--- src/rtl/wb_pkg.sv ---
// wb_pkg: shared types and constants for the writeback arbiter slice.
//   DATA_W / ADDR_W : register width and register address width
//   PC_REG_ADDR     : r15 is PC-mapped and read-only, so writes to it are dropped
//   wb_req_t        : one pending register write (destination + value)
//   wb_src_t        : which producer is selected for the write port this cycle
package wb_pkg;

  localparam int DATA_W = 16;
  localparam int ADDR_W = 4;
  localparam logic [ADDR_W-1:0] PC_REG_ADDR = 4'd15;

  typedef struct packed {
    logic [ADDR_W-1:0] addr;
    logic [DATA_W-1:0] data;
  } wb_req_t;

  typedef enum logic [1:0] {
    SRC_NONE,
    SRC_MEM,
    SRC_FIFO,
    SRC_ALU
  } wb_src_t;

endpackage

--- src/rtl/wb_fifo.sv ---
// wb_fifo: synchronous FIFO of wb_req_t holding ALU results that lost
// arbitration to the load unit.
//   clk, reset    : clock, synchronous active-high reset (empties the FIFO)
//   push/push_req : write one entry at the tail
//   pop/head      : head entry (valid when count != 0), removed on pop
//   count         : current occupancy, 0..DEPTH
//   entry_valid   : per-slot valid, slot 0 = oldest (head), slot DEPTH-1 = youngest
//   entry_addr    : per-slot destination register, same ordering
//   entry_data    : per-slot data, same ordering (only with WB_BYPASS_EN)
// Optional macro: WB_BYPASS_EN adds the entry_data scan output.
// The caller guarantees no push when full and no pop when empty.
module wb_fifo
  import wb_pkg::*;
#(
  parameter int DEPTH = 4
) (
  input  logic                            clk,
  input  logic                            reset,
  input  logic                            push,
  input  wb_req_t                         push_req,
  input  logic                            pop,
  output wb_req_t                         head,
  output logic [$clog2(DEPTH):0]          count,
  output logic [DEPTH-1:0]                entry_valid,
  output logic [DEPTH-1:0][ADDR_W-1:0]    entry_addr
`ifdef WB_BYPASS_EN
  ,
  output logic [DEPTH-1:0][DATA_W-1:0]    entry_data
`endif
);

  localparam int PTR_W = $clog2(DEPTH);
  localparam int CNT_W = PTR_W + 1;

  wb_req_t           mem [DEPTH];
  logic [PTR_W-1:0]  rd_ptr;
  logic [PTR_W-1:0]  wr_ptr;

  // Pointers are plain binary counters; DEPTH is a power of two so they
  // wrap naturally. Resetting them is what discards the stored entries.
  always_ff @(posedge clk) begin
    if (reset) begin
      rd_ptr <= '0;
      wr_ptr <= '0;
      count  <= '0;
    end else begin
      if (push) begin
        wr_ptr <= wr_ptr + 1'b1;
      end
      if (pop) begin
        rd_ptr <= rd_ptr + 1'b1;
      end
      unique case ({push, pop})
        2'b10:   count <= count + 1'b1;
        2'b01:   count <= count - 1'b1;
        default: count <= count;
      endcase
    end
  end

  // Storage has no reset; validity is tracked purely by the pointers.
  always_ff @(posedge clk) begin
    if (push) begin
      mem[wr_ptr] <= push_req;
    end
  end

  assign head = mem[rd_ptr];

  // Present entries in age order (oldest first) so consumers can pick the
  // youngest match by scanning upward without knowing the pointers.
  always_comb begin
    entry_valid = '0;
    entry_addr  = '0;
`ifdef WB_BYPASS_EN
    entry_data  = '0;
`endif
    for (int k = 0; k < DEPTH; k++) begin
      entry_valid[k] = (CNT_W'(k) < count);
      entry_addr[k]  = mem[rd_ptr + PTR_W'(k)].addr;
`ifdef WB_BYPASS_EN
      entry_data[k]  = mem[rd_ptr + PTR_W'(k)].data;
`endif
    end
  end

endmodule

--- src/rtl/wb_arbiter.sv ---
// wb_arbiter: writeback stage in front of the 16-entry register file. Merges
// the ALU (backpressured) and the load unit (never stalled, always wins) onto
// one registered write port. ALU results that lose are queued in wb_fifo.
//   clk, reset                       : clock, synchronous active-high reset
//   alu_valid/alu_addr/alu_data      : ALU result; accepted when alu_ready
//   alu_ready                        : FIFO has room (registered count only)
//   mem_valid/mem_addr/mem_data      : load result, always accepted
//   wr_en/wr_addr/wr_data            : registered regfile write port
//   busy                             : bit i set while a write to ri is pending
//   fifo_cnt                         : ALU holding-FIFO occupancy
//   byp_addr/byp_hit/byp_data        : combinational forwarding (WB_BYPASS_EN)
// Optional macro: WB_BYPASS_EN adds the bypass ports and their lookup logic.
// DATA_W/ADDR_W must match wb_pkg, since the queued request type comes from it.
module wb_arbiter
  import wb_pkg::*;
#(
  parameter int DATA_W     = wb_pkg::DATA_W,
  parameter int ADDR_W     = wb_pkg::ADDR_W,
  parameter int FIFO_DEPTH = 4
) (
  input  logic                          clk,
  input  logic                          reset,
  input  logic                          alu_valid,
  input  logic [ADDR_W-1:0]             alu_addr,
  input  logic [DATA_W-1:0]             alu_data,
  output logic                          alu_ready,
  input  logic                          mem_valid,
  input  logic [ADDR_W-1:0]             mem_addr,
  input  logic [DATA_W-1:0]             mem_data,
  output logic                          wr_en,
  output logic [ADDR_W-1:0]             wr_addr,
  output logic [DATA_W-1:0]             wr_data,
  output logic [15:0]                   busy,
  output logic [$clog2(FIFO_DEPTH):0]   fifo_cnt
`ifdef WB_BYPASS_EN
  ,
  input  logic [ADDR_W-1:0]             byp_addr,
  output logic                          byp_hit,
  output logic [DATA_W-1:0]             byp_data
`endif
);

  localparam int CNT_W = $clog2(FIFO_DEPTH) + 1;

  wb_src_t                              src;
  wb_req_t                              sel_req;
  wb_req_t                              alu_req;
  wb_req_t                              fifo_head;
  logic                                 alu_accept;
  logic                                 fifo_push;
  logic                                 fifo_pop;
  logic                                 fifo_empty;
  logic [FIFO_DEPTH-1:0]                entry_valid;
  logic [FIFO_DEPTH-1:0][ADDR_W-1:0]    entry_addr;
`ifdef WB_BYPASS_EN
  logic [FIFO_DEPTH-1:0][DATA_W-1:0]    entry_data;
`endif

  // Ready looks only at the registered count: a pop this cycle does not
  // make room for a push this cycle, keeping ready off the selection path.
  assign alu_ready  = !reset && (fifo_cnt < CNT_W'(FIFO_DEPTH));
  assign alu_accept = alu_valid && alu_ready;
  assign fifo_empty = (fifo_cnt == '0);
  assign alu_req    = '{addr: alu_addr, data: alu_data};

  // Source priority: load, then oldest queued ALU result, then cut-through.
  // Whenever something else owns the port, an accepted ALU result queues
  // behind the existing entries so ALU order is never broken.
  always_comb begin
    src       = SRC_NONE;
    sel_req   = '0;
    fifo_push = 1'b0;
    fifo_pop  = 1'b0;
    if (mem_valid) begin
      src       = SRC_MEM;
      sel_req   = '{addr: mem_addr, data: mem_data};
      fifo_push = alu_accept;
    end else if (!fifo_empty) begin
      src       = SRC_FIFO;
      sel_req   = fifo_head;
      fifo_pop  = 1'b1;
      fifo_push = alu_accept;
    end else if (alu_accept) begin
      src       = SRC_ALU;
      sel_req   = alu_req;
    end
  end

  wb_fifo #(
    .DEPTH       (FIFO_DEPTH)
  ) u_fifo (
    .clk         (clk),
    .reset       (reset),
    .push        (fifo_push),
    .push_req    (alu_req),
    .pop         (fifo_pop),
    .head        (fifo_head),
    .count       (fifo_cnt),
    .entry_valid (entry_valid),
    .entry_addr  (entry_addr)
`ifdef WB_BYPASS_EN
    ,
    .entry_data  (entry_data)
`endif
  );

  // Output register. A selected r15 write still consumes its slot but is
  // not enabled, so the PC-mapped register is never written.
  always_ff @(posedge clk) begin
    if (reset) begin
      wr_en   <= 1'b0;
      wr_addr <= '0;
      wr_data <= '0;
    end else begin
      wr_en <= (src != SRC_NONE) && (sel_req.addr != PC_REG_ADDR);
      if (src != SRC_NONE) begin
        wr_addr <= sel_req.addr;
        wr_data <= sel_req.data;
      end
    end
  end

  // Pending-write scoreboard. Queued r15 entries never become writes, so
  // bit 15 is forced low.
  always_comb begin
    busy = '0;
    for (int k = 0; k < FIFO_DEPTH; k++) begin
      if (entry_valid[k]) begin
        busy[entry_addr[k]] = 1'b1;
      end
    end
    if (wr_en) begin
      busy[wr_addr] = 1'b1;
    end
    busy[PC_REG_ADDR] = 1'b0;
  end

`ifdef WB_BYPASS_EN
  // Forwarding lookup. The output register is older than anything in the
  // FIFO, and FIFO slots are scanned oldest to youngest, so the last match
  // written wins and is the youngest value.
  always_comb begin
    byp_hit  = 1'b0;
    byp_data = '0;
    if (wr_en && (wr_addr == byp_addr)) begin
      byp_hit  = 1'b1;
      byp_data = wr_data;
    end
    for (int k = 0; k < FIFO_DEPTH; k++) begin
      if (entry_valid[k] && (entry_addr[k] == byp_addr)) begin
        byp_hit  = 1'b1;
        byp_data = entry_data[k];
      end
    end
    if (byp_addr == PC_REG_ADDR) begin
      byp_hit  = 1'b0;
      byp_data = '0;
    end
  end
`endif

endmodule

--- config.mk ---
export PLATFORM = asap7
export DESIGN_NAME = wb_arbiter
export DESIGN_NICKNAME = d
export VERILOG_FILES = /design/src/rtl/wb_pkg.sv /design/src/rtl/wb_fifo.sv /design/src/rtl/wb_arbiter.sv
export SDC_FILE = /design/constraint.sdc
export NUM_CORES = 1
export LEC_CHECK = 0
export BUFFER_PORTS_ARGS = -buffer_cell BUFx2_ASAP7_75t_R
export CORE_MARGIN = 3
export CORE_UTILIZATION = 35
export CORNER = TC
export CTS_CLUSTER_DIAMETER = 15
export CTS_CLUSTER_SIZE = 28
export DETAILED_ROUTE_END_ITERATION = 8
export PLACE_DENSITY_LB_ADDON = 0.15
export SLEW_MARGIN = 20
export SYNTH_ARGS = -nofsm -noshare
export SYNTH_HDL_FRONTEND = slang
export SYNTH_SLANG_ARGS = --single-unit
--- constraint.sdc ---
# times in ps, capacitances in fF
create_clock -name clk -period 310 [get_ports clk]
set_input_delay 15.5 -clock clk [delete_from_list [all_inputs] [get_ports clk]]
set_output_delay 15.5 -clock clk [all_outputs]
set_load 5 [all_outputs]
--- asap7_excerpts/config.mk ---
# Some lines of asap7/config.mk
# A value set with ?= is a default, which the design's own settings replace.
export DONT_USE_CELLS          = *x1p*_ASAP7* *xp*_ASAP7*
export DONT_USE_CELLS          += SDF* ICG*
export PLACE_DENSITY ?= 0.60
export MIN_ROUTING_LAYER       ?= M2
export MIN_CLK_ROUTING_LAYER   ?= M4
export MAX_ROUTING_LAYER       ?= M7
--- asap7_excerpts/tech.lef ---
# Some lines of asap7/lef/asap7_tech_1x_201209.lef
LAYER M2
  TYPE ROUTING ;
  DIRECTION HORIZONTAL ;
  WIDTH 0.018 ;
  PITCH 0.045 0.036 ;
END M2
LAYER M3
  TYPE ROUTING ;
  DIRECTION VERTICAL ;
  PITCH 0.036 ;
  WIDTH 0.018 ;
END M3
LAYER M4
  TYPE ROUTING ;
  DIRECTION HORIZONTAL ;
  PITCH 0.048 ;
  WIDTH 0.024 ;
END M4
LAYER M5
  TYPE ROUTING ;
  DIRECTION VERTICAL ;
  PITCH 0.048 ;
  WIDTH 0.024 ;
END M5
LAYER M6
  TYPE ROUTING ;
  DIRECTION HORIZONTAL ;
  PITCH 0.064 ;
  WIDTH 0.032 ;
END M6
LAYER M7
  TYPE ROUTING ;
  DIRECTION VERTICAL ;
  PITCH 0.064 ;
  WIDTH 0.032 ;
  TYPE ROUTING ;
  DIRECTION VERTICAL ;
END M7
# Some lines of asap7/lef/asap7sc7p5t_28_R_1x_220121a.lef
SITE asap7sc7p5t
  CLASS CORE ;
  SIZE 0.054 BY 0.270 ;
END asap7sc7p5t
--- asap7_excerpts/setRC.tcl ---
# Some lines of asap7/setRC.tcl
# Resistance in kohm and capacitance in fF, per um of wire. Final timing uses extracted values instead.
set_layer_rc -layer M2 -resistance 4.62311E-02 -capacitance 1.84542E-01
set_layer_rc -layer M3 -resistance 3.63251E-02 -capacitance 1.53955E-01
set_layer_rc -layer M4 -resistance 2.03083E-02 -capacitance 1.89434E-01
set_layer_rc -layer M5 -resistance 1.93005E-02 -capacitance 1.71593E-01
set_layer_rc -layer M6 -resistance 1.18619E-02 -capacitance 1.76146E-01
set_layer_rc -layer M7 -resistance 1.25311E-02 -capacitance 1.47030E-01
set_wire_rc -signal -resistance 3.23151E-02 -capacitance 1.73323E-01
set_wire_rc -clock -resistance 5.13971E-02 -capacitance 1.44549E-01
--- asap7_excerpts/cells.lib ---
/* Excerpt of the cell library that the flow read, with its values unchanged. Cells: for some kinds
   of gate, the type with the most total area after synthesis. It also covers part of the worst
   setup path after synthesis. Some of that path's arcs have their delay table, with only the index
   points near the path's slews and loads. Of an arc's conditions, only those that set its delay on
   the path are kept. Units and nominal conditions, the same in each file, are given once.
   Everything else is left out. */
/* asap7/lib/NLDM/asap7sc7p5t_AO_RVT_TT_nldm_211120.lib.gz */
library (asap7sc7p5t_AO_RVT_TT_nldm_211120) {
  delay_model : table_lookup;
  capacitive_load_unit (1,ff);
  leakage_power_unit : "1pW";
  time_unit : "1ps";
  voltage_unit : "1V";
  nom_temperature : 25;
  nom_voltage : 0.7;
  operating_conditions (PVT_0P7V_25C) {
    process : 1;
    temperature : 25;
    voltage : 0.7;
  }
  lu_table_template (delay_template_7x7_x1) {
    variable_1 : input_net_transition;
    variable_2 : total_output_net_capacitance;
  }
  cell (AO21x1_ASAP7_75t_R) {
    area : 0.08748;
    leakage_power () {
      value : 121.333;
    }
    pin (Y) {
      direction : output;
      function : "(A1 * A2) + (B)";
    }
    pin (A1) {
      direction : input;
      capacitance : 0.556025;
      rise_capacitance : 0.556025;
      fall_capacitance : 0.547479;
    }
    pin (A2) {
      direction : input;
      capacitance : 0.57002;
      rise_capacitance : 0.57002;
      fall_capacitance : 0.56961;
    }
    pin (B) {
      direction : input;
      capacitance : 0.570737;
      rise_capacitance : 0.56451;
      fall_capacitance : 0.570737;
    }
  }
  cell (AO32x1_ASAP7_75t_R) {
    area : 0.11664;
    pin (Y) {
      direction : output;
      function : "(A1 * A2 * A3) + (B1 * B2)";
      timing () {
        related_pin : "A3";
        timing_sense : positive_unate;
        timing_type : combinational;
        when : "(A1 * A2 * B1 * !B2)";
        cell_fall (delay_template_7x7_x1) {
          index_1 ("10, 20");
          index_2 ("0.72, 1.44");
          values ( \
            "31.2542, 34.6926", \
            "33.9202, 37.3671" \
          );
        }
      }
    }
    pin (A1) {
      direction : input;
      capacitance : 0.502399;
      rise_capacitance : 0.498511;
      fall_capacitance : 0.502399;
    }
    pin (A2) {
      direction : input;
      capacitance : 0.416872;
      rise_capacitance : 0.416872;
      fall_capacitance : 0.413182;
    }
    pin (A3) {
      direction : input;
      capacitance : 0.465327;
      rise_capacitance : 0.465327;
      fall_capacitance : 0.461051;
    }
    pin (B1) {
      direction : input;
      capacitance : 0.443051;
      rise_capacitance : 0.443051;
      fall_capacitance : 0.443037;
    }
    pin (B2) {
      direction : input;
      capacitance : 0.401133;
      rise_capacitance : 0.401133;
      fall_capacitance : 0.395474;
    }
  }
}
/* asap7/lib/NLDM/asap7sc7p5t_INVBUF_RVT_TT_nldm_220122.lib.gz */
library (asap7sc7p5t_INVBUF_RVT_TT_nldm_211120) {
  lu_table_template (delay_template_7x7_x1) {
    variable_1 : input_net_transition;
    variable_2 : total_output_net_capacitance;
  }
  cell (INVx1_ASAP7_75t_R) {
    area : 0.04374;
    pin (Y) {
      direction : output;
      function : "!A";
      timing () {
        related_pin : "A";
        timing_sense : negative_unate;
        timing_type : combinational;
        cell_fall (delay_template_7x7_x1) {
          index_1 ("40, 80");
          index_2 ("5.76, 11.52");
          values ( \
            "35.049, 53.655", \
            "47.1425, 68.0362" \
          );
        }
      }
    }
    pin (A) {
      direction : input;
      capacitance : 0.619928;
      rise_capacitance : 0.619928;
      fall_capacitance : 0.619647;
    }
  }
}
/* asap7/lib/NLDM/asap7sc7p5t_OA_RVT_TT_nldm_211120.lib.gz */
library (asap7sc7p5t_OA_RVT_TT_nldm_211120) {
  cell (OA211x2_ASAP7_75t_R) {
    area : 0.11664;
    leakage_power () {
      value : 158.446;
    }
    pin (Y) {
      direction : output;
      function : "(A1 * B * C) + (A2 * B * C)";
    }
    pin (A1) {
      direction : input;
      capacitance : 0.488092;
      rise_capacitance : 0.483123;
      fall_capacitance : 0.488092;
    }
    pin (A2) {
      direction : input;
      capacitance : 0.516908;
      rise_capacitance : 0.516651;
      fall_capacitance : 0.516908;
    }
    pin (B) {
      direction : input;
      capacitance : 0.393812;
      rise_capacitance : 0.393812;
      fall_capacitance : 0.387549;
    }
    pin (C) {
      direction : input;
      capacitance : 0.404454;
      rise_capacitance : 0.404454;
      fall_capacitance : 0.395856;
    }
  }
}
/* asap7/lib/NLDM/asap7sc7p5t_SEQ_RVT_TT_nldm_220123.lib */
library (asap7sc7p5t_SEQ_RVT_TT_nldm_220123) {
  lu_table_template (delay_template_7x7) {
    variable_1 : input_net_transition;
    variable_2 : total_output_net_capacitance;
  }
  cell (DFFHQNx1_ASAP7_75t_R) {
    area : 0.2916;
    leakage_power () {
      value : 229.737;
    }
    pin (QN) {
      direction : output;
      function : "IQN";
      timing () {
        related_pin : "CLK";
        timing_sense : non_unate;
        timing_type : rising_edge;
        cell_rise (delay_template_7x7) {
          index_1 ("5, 10");
          index_2 ("1.44, 2.88, 5.76");
          values ( \
            "51.7585, 59.6949, 73.0025", \
            "53.4897, 61.4278, 74.7336" \
          );
        }
      }
    }
    pin (CLK) {
      direction : input;
      capacitance : 0.474736;
      rise_capacitance : 0.474467;
      fall_capacitance : 0.474736;
    }
    pin (D) {
      direction : input;
      capacitance : 0.558822;
      rise_capacitance : 0.558822;
      fall_capacitance : 0.555706;
    }
    ff (IQN,IQNN) {
      clocked_on : "CLK";
      next_state : "!D";
    }
  }
}
/* asap7/lib/NLDM/asap7sc7p5t_SIMPLE_RVT_TT_nldm_211120.lib.gz */
library (asap7sc7p5t_SIMPLE_RVT_TT_nldm_211120) {
  lu_table_template (delay_template_7x7_x1) {
    variable_1 : input_net_transition;
    variable_2 : total_output_net_capacitance;
  }
  cell (NAND2x1_ASAP7_75t_R) {
    area : 0.08748;
    leakage_power () {
      value : 91.2355;
    }
    pin (Y) {
      direction : output;
      function : "(!A) + (!B)";
    }
    pin (A) {
      direction : input;
      capacitance : 0.990183;
      rise_capacitance : 0.990183;
      fall_capacitance : 0.953971;
    }
    pin (B) {
      direction : input;
      capacitance : 0.990331;
      rise_capacitance : 0.988843;
      fall_capacitance : 0.990331;
    }
  }
  cell (NOR2x1_ASAP7_75t_R) {
    area : 0.08748;
    leakage_power () {
      value : 82.0628;
    }
    pin (Y) {
      direction : output;
      function : "(!A * !B)";
    }
    pin (A) {
      direction : input;
      capacitance : 1.00136;
      rise_capacitance : 0.963743;
      fall_capacitance : 1.00136;
    }
    pin (B) {
      direction : input;
      capacitance : 1.01718;
      rise_capacitance : 1.01718;
      fall_capacitance : 1.01471;
    }
  }
  cell (OR4x1_ASAP7_75t_R) {
    area : 0.10206;
    pin (Y) {
      direction : output;
      function : "(A) + (B) + (C) + (D)";
      timing () {
        related_pin : "A";
        timing_sense : positive_unate;
        timing_type : combinational;
        cell_fall (delay_template_7x7_x1) {
          index_1 ("10, 20, 40");
          index_2 ("2.88, 5.76, 11.52");
          values ( \
            "43.2247, 54.2586, 73.9771", \
            "45.5377, 56.5837, 76.3293", \
            "51.1899, 62.2446, 81.9758" \
          );
        }
      }
    }
    pin (A) {
      direction : input;
      capacitance : 0.596175;
      rise_capacitance : 0.596175;
      fall_capacitance : 0.592498;
    }
    pin (B) {
      direction : input;
      capacitance : 0.551855;
      rise_capacitance : 0.541074;
      fall_capacitance : 0.551855;
    }
    pin (C) {
      direction : input;
      capacitance : 0.547777;
      rise_capacitance : 0.537029;
      fall_capacitance : 0.547777;
    }
    pin (D) {
      direction : input;
      capacitance : 0.567232;
      rise_capacitance : 0.554792;
      fall_capacitance : 0.567232;
    }
  }
}
The excerpt's cells in the synthesized netlist

Cells by type:

| library cell                  | number | total area (sq um) |
|---|---|---|
| DFFHQNx1                      | 110    | 32.076 |
| OA211x2                       | 82     | 9.564 |
| NAND2x1                       | 95     | 8.311 |
| AO21x1                        | 81     | 7.086 |
| NOR2x1                        | 67     | 5.861 |
| INVx1                         | 77     | 3.368 |
| AO32x1                        | 21     | 2.449 |
| OR4x1                         | 11     | 1.123 |
| types not in the excerpt (25) | 250    | 24.305 |
| all cells                     | 794    | 94.143 |

Worst setup path after synthesis, arc by arc

No wires, ideal clock.

Path type: reg2out
Clock arrival at the launching flip-flop: 0.0 ps

Arcs:

| library cell | timing arc | edges      | input slew (ps) | load capacitance (fF) | cell delay (ps) | arrival at the output (ps) |
|---|---|---|---|---|---|---|
| DFFHQNx1     | CLK->QN    | rise->rise | 0.0             | 4.23                  | 64.2            | 64.2 |
| INVx1        | A->Y       | rise->fall | 48.2            | 8.34                  | 46.1            | 110.3 |
| OR3x1        | B->Y       | fall->fall | 62.5            | 3.70                  | 52.1            | 162.4 |
| AND2x2       | B->Y       | fall->fall | 32.3            | 3.67                  | 32.9            | 195.3 |
| AO32x1       | A3->Y      | fall->fall | 17.5            | 0.59                  | 32.6            | 228.0 |
| OR4x1        | A->Y       | fall->fall | 11.1            | 5.00                  | 51.6            | 279.6 |

Arrival: 279.6 ps
Data required time: 294.5 ps
Slack: 14.9 ps

==> results by group <==
Outcome
  – Status: finished, violations left
  – Failing checks: setup timing

Yosys
  – Simple-Gate Fraction of Synth Area: 0.2667
  – Yosys top cell by area: DFFHQNx1
  – Synthesized area per cell: ~0.12 sq um
  – Post-synthesis xor/xnor area fraction: 0.005111
  – Seq/Total Area, Yosys: 0.3407
  – Largest family of logic cells by synthesized area: compound AO/OA/AOI/OAI gates
  – Synth top area cells: DFFHQNx1 34%, OA211x2 10%, NAND2x1 8.8%, AO21x1 7.5%, NOR2x1 6.2%
  – Mapped Area: ~94 sq um
  – Syn Nets: 838
  – Syn. warnings: 1
  – Area share of fa/ha/maj cells after synthesis: 0
  – Post-Syn Instances: around 790
  – #FFs+latches synth: 110
  – Synth unique cells: 33
  – Post-synthesis compound-gate area fraction: 0.2936
  – Synth top area share: 0.3407

Timing
  – Final Critical Period: roughly 400 ps
  – Period utilisation layout: 1.276
  – Fin. Hold Viols: 0
  – Setup slack after layout: -85.60 ps
  – Max-slew violations: 0
  – Final hold slack: 4.593 ps
  – Clock Skew: 6.137 ps
  – Least-Margin Pin Slew: a little under 80 ps
  – Peak Freq: 2528 MHz
  – Final Setup Violations: 15
  – Max-slew headroom: 0.7520
  – RSZ-0062 raised after global routing: yes

Detailed routing
  – DRC: 0
  – DR iter-0 viols: 257
  – Detail Route Antenna Nets: 0
  – M4 routed WL: about 260 um
  – M2 wire length: ~1.1 mm
  – Iteration count of the initial detailed-routing pass: 4
  – Post-Route WL: between 2 and 3 mm
  – Wire per inst: 2.342 um
  – WL M3: 1.077 mm
  – DR vias: around 7900
  – Via density: 7.226

Floorplan
  – Total Die Area: about 500 sq um
  – Rows: around 60
  – Core Region: 260.6 sq um
  – # IOs: 85
  – Initial core utilization: 0.3612
  – Die H: between 20 and 25 um
  – Die X: 22.40 um

Clock network
  – CTS buffer count: 9
  – Root buffer selected by CTS: BUFx4
  – CTS tree: built
  – Longest Clk Path Bufs: 2
  – CTS H-Tree Depth: 3
  – Clock Latency Late Sink: between 70 and 80 ps
  – CTS clock-pin slew for the worst setup and hold paths: around 35 ps
  – CTS sink cnt: 110

Worst setup path
  – CP Capture Type: output port
  – CP arrival: roughly 380 ps
  – Slowest cell on crit path: DFFHQNx2
  – CP Max Fanout: 7
  – CP Launch Type: register
  – Critical path's top delay family: compound AO/OA/AOI/OAI gates
  – CP startpoint: u_fifo.rd_ptr[0]
  – CP Data Required Time: slightly below 300 ps
  – Critical path cell sequence: BUFx12f > NAND2x1 > OA21x2 > AO21x2 > NOR2x2 > AO32x1 > OR4x1 > BUFx3
  – Crit path largest cell delay: 83 ps
  – Worst setup path class: register to output port
  – CP Buf/Inv Count: 2

Finish
  – Design Area, Final: ~110 sq um
  – Final core occ: 0.4385
  – Area added between synthesis and finish: 21.40%
  – Final net count: a little over 1000
  – Share of cells above drive strength 1: 0.4416
  – Commonest non-fill, non-tap cells in the layout: 139 x BUFx2, 107 x DFFHQNx1, 92 x NAND2x1
  – Ant. Diodes: 0
  – Commonest non-fill, non-tap cell in the layout: BUFx2

Global routing
  – Vias in the first global route: 6827
  – First-pass GRT wire length: 3.827 mm
  – Total GRT Usage: 0.05911
  – Largest net degree at the start of global routing: 33
  – Total gr overflow: 0

Power
  – Pwr dens: between 10000 and 15000 nW/um^2
  – Leak Pwr: about 110 nW
  – Worst VDD drop: around 3.2 mV

Place
  – IO buf count: 83
  – HPWL after detailed placement: between 1.5 and 2 mm
  – Routability cong.: 0.5444
  – Placed inst area: 104.5 sq um

Hold path
  – Worst Hold Launch: alu_data[0]
  – Hold WC Path Type: input pin to register

Job
  – Max-cap violation count: 0
[cell type report]
cell class              instances  area (sq um)
clock buffers                  11         1.473
clock inverters                 5        0.5686
fillers                      1415         146.4
inverters                      81         3.601
multi-input cells             546         53.84
flip-flops and latches        110         32.12
well taps                     118         3.441
tie cells                       1       0.04374
repair buffers                222         19.20
[worst min-delay path, delay by kind of cell]
family / cells / cell delay [ps]
buffers and inverters: 3 / 55
AOI/OAI and AO/OA: 1 / 21
[per-layer routing]
layer  global-route usage  part of all wire
M6                      0                 0
M3                 0.1029              0.42
M4                0.02189              0.10
M2                 0.1491              0.45
M7                      0                 0
M5                0.01504             0.029
[state kept, by name, indices dropped and copies added, names as in the netlist, named ones only]
| name | cells |
|---|---|
| u_fifo.mem | 80 |
| u_fifo.wr_ptr | 2 |
| wr_en | 1 |
| wr_addr | 4 |
| u_fifo.rd_ptr | 2 |
| u_fifo.count | 3 |
| wr_data | 16 |
[through the flow]
step / worst slack, ps / power [mW] / setup TNS [ps] / instances
after floorplan: 14.94 / 0.9746 / 0 / 794
after global placement: -9.409 / 1.060 / -57.54 / 999
after detailed placement: -11.81 / 1.060 / -71.12 / 999
after CTS: -89.76 / 1.332 / -1299 / 1086
after global routing: -98.29 / 1.377 / -1420 / 1094
final: -85.60 / 1.332 / -1227 / 1094
[cells in the mapped netlist]
library cell    n
AND2x2         25
TIELOx1         1
BUFx12f         2
OR4x1          11
BUFx2          36
AOI21x1         9
OA22x2          1
DFFHQNx1      110
OAI21x1         6
AND4x1         15
NAND2x2         1
XNOR2x2         3
AO21x2          4
AND4x2          1
BUFx6f          7
OA21x2         54
OA222x2         1
INVx1          77
AOI22x1         1
OR3x1          28
BUFx4f          2
NAND2x1        95
AO32x1         21
OAI22x1         1
NOR2x1         67
OA211x2        82
OR2x2           4
AO21x1         81
AND3x1         31
INVx2           4
AO22x1          2
BUFx3           9
NOR3x1          2
[repair_timing]
action | in CTS | in global routing
endpoints found under the hold margin | 99 | 7
resized for setup | 28 | 22
hold buffers | 65 | 5
endpoints found under the setup margin | 15 | 36
pin swaps | 11 | 12
cloned | 2 | 1
setup buffers | 4 | 3
[kinds of logic (layout without fill, tap and decap cells)]
family | Yosys count | in the layout
xor gates and xnor gates | 3 | 3
other | 1 | 1
buffers and inverters | 137 | 319
DFF | 110 | 110
and+or+nand+nor | 280 | 280
AOI/OAI and AO/OA | 263 | 263
[power by group]
part	total, mW	leakage [nW]	switching (mW)	internal [mW]
sequential	0.607	24.7	0.0657	0.542
clock	0.260	2.67	0.158	0.102
combinational	0.465	87.0	0.212	0.252
total	1.33	114	0.436	0.896
[path summary, 6_finish.rpt]
| kind | depth (start not counted) | slack [ps] | end |
|---|---|---|---|
| setup / recovery | 8 | -86 | busy[1] |
| hold / removal | 4 | 5 | u_fifo.mem[1][0] |
| setup reg to reg | 8 | 6 | wr_data[4] |
| hold reg to reg | 2 | 64 | u_fifo.mem[2][0] |
Note: power is estimated with default switching activity, not from simulation.
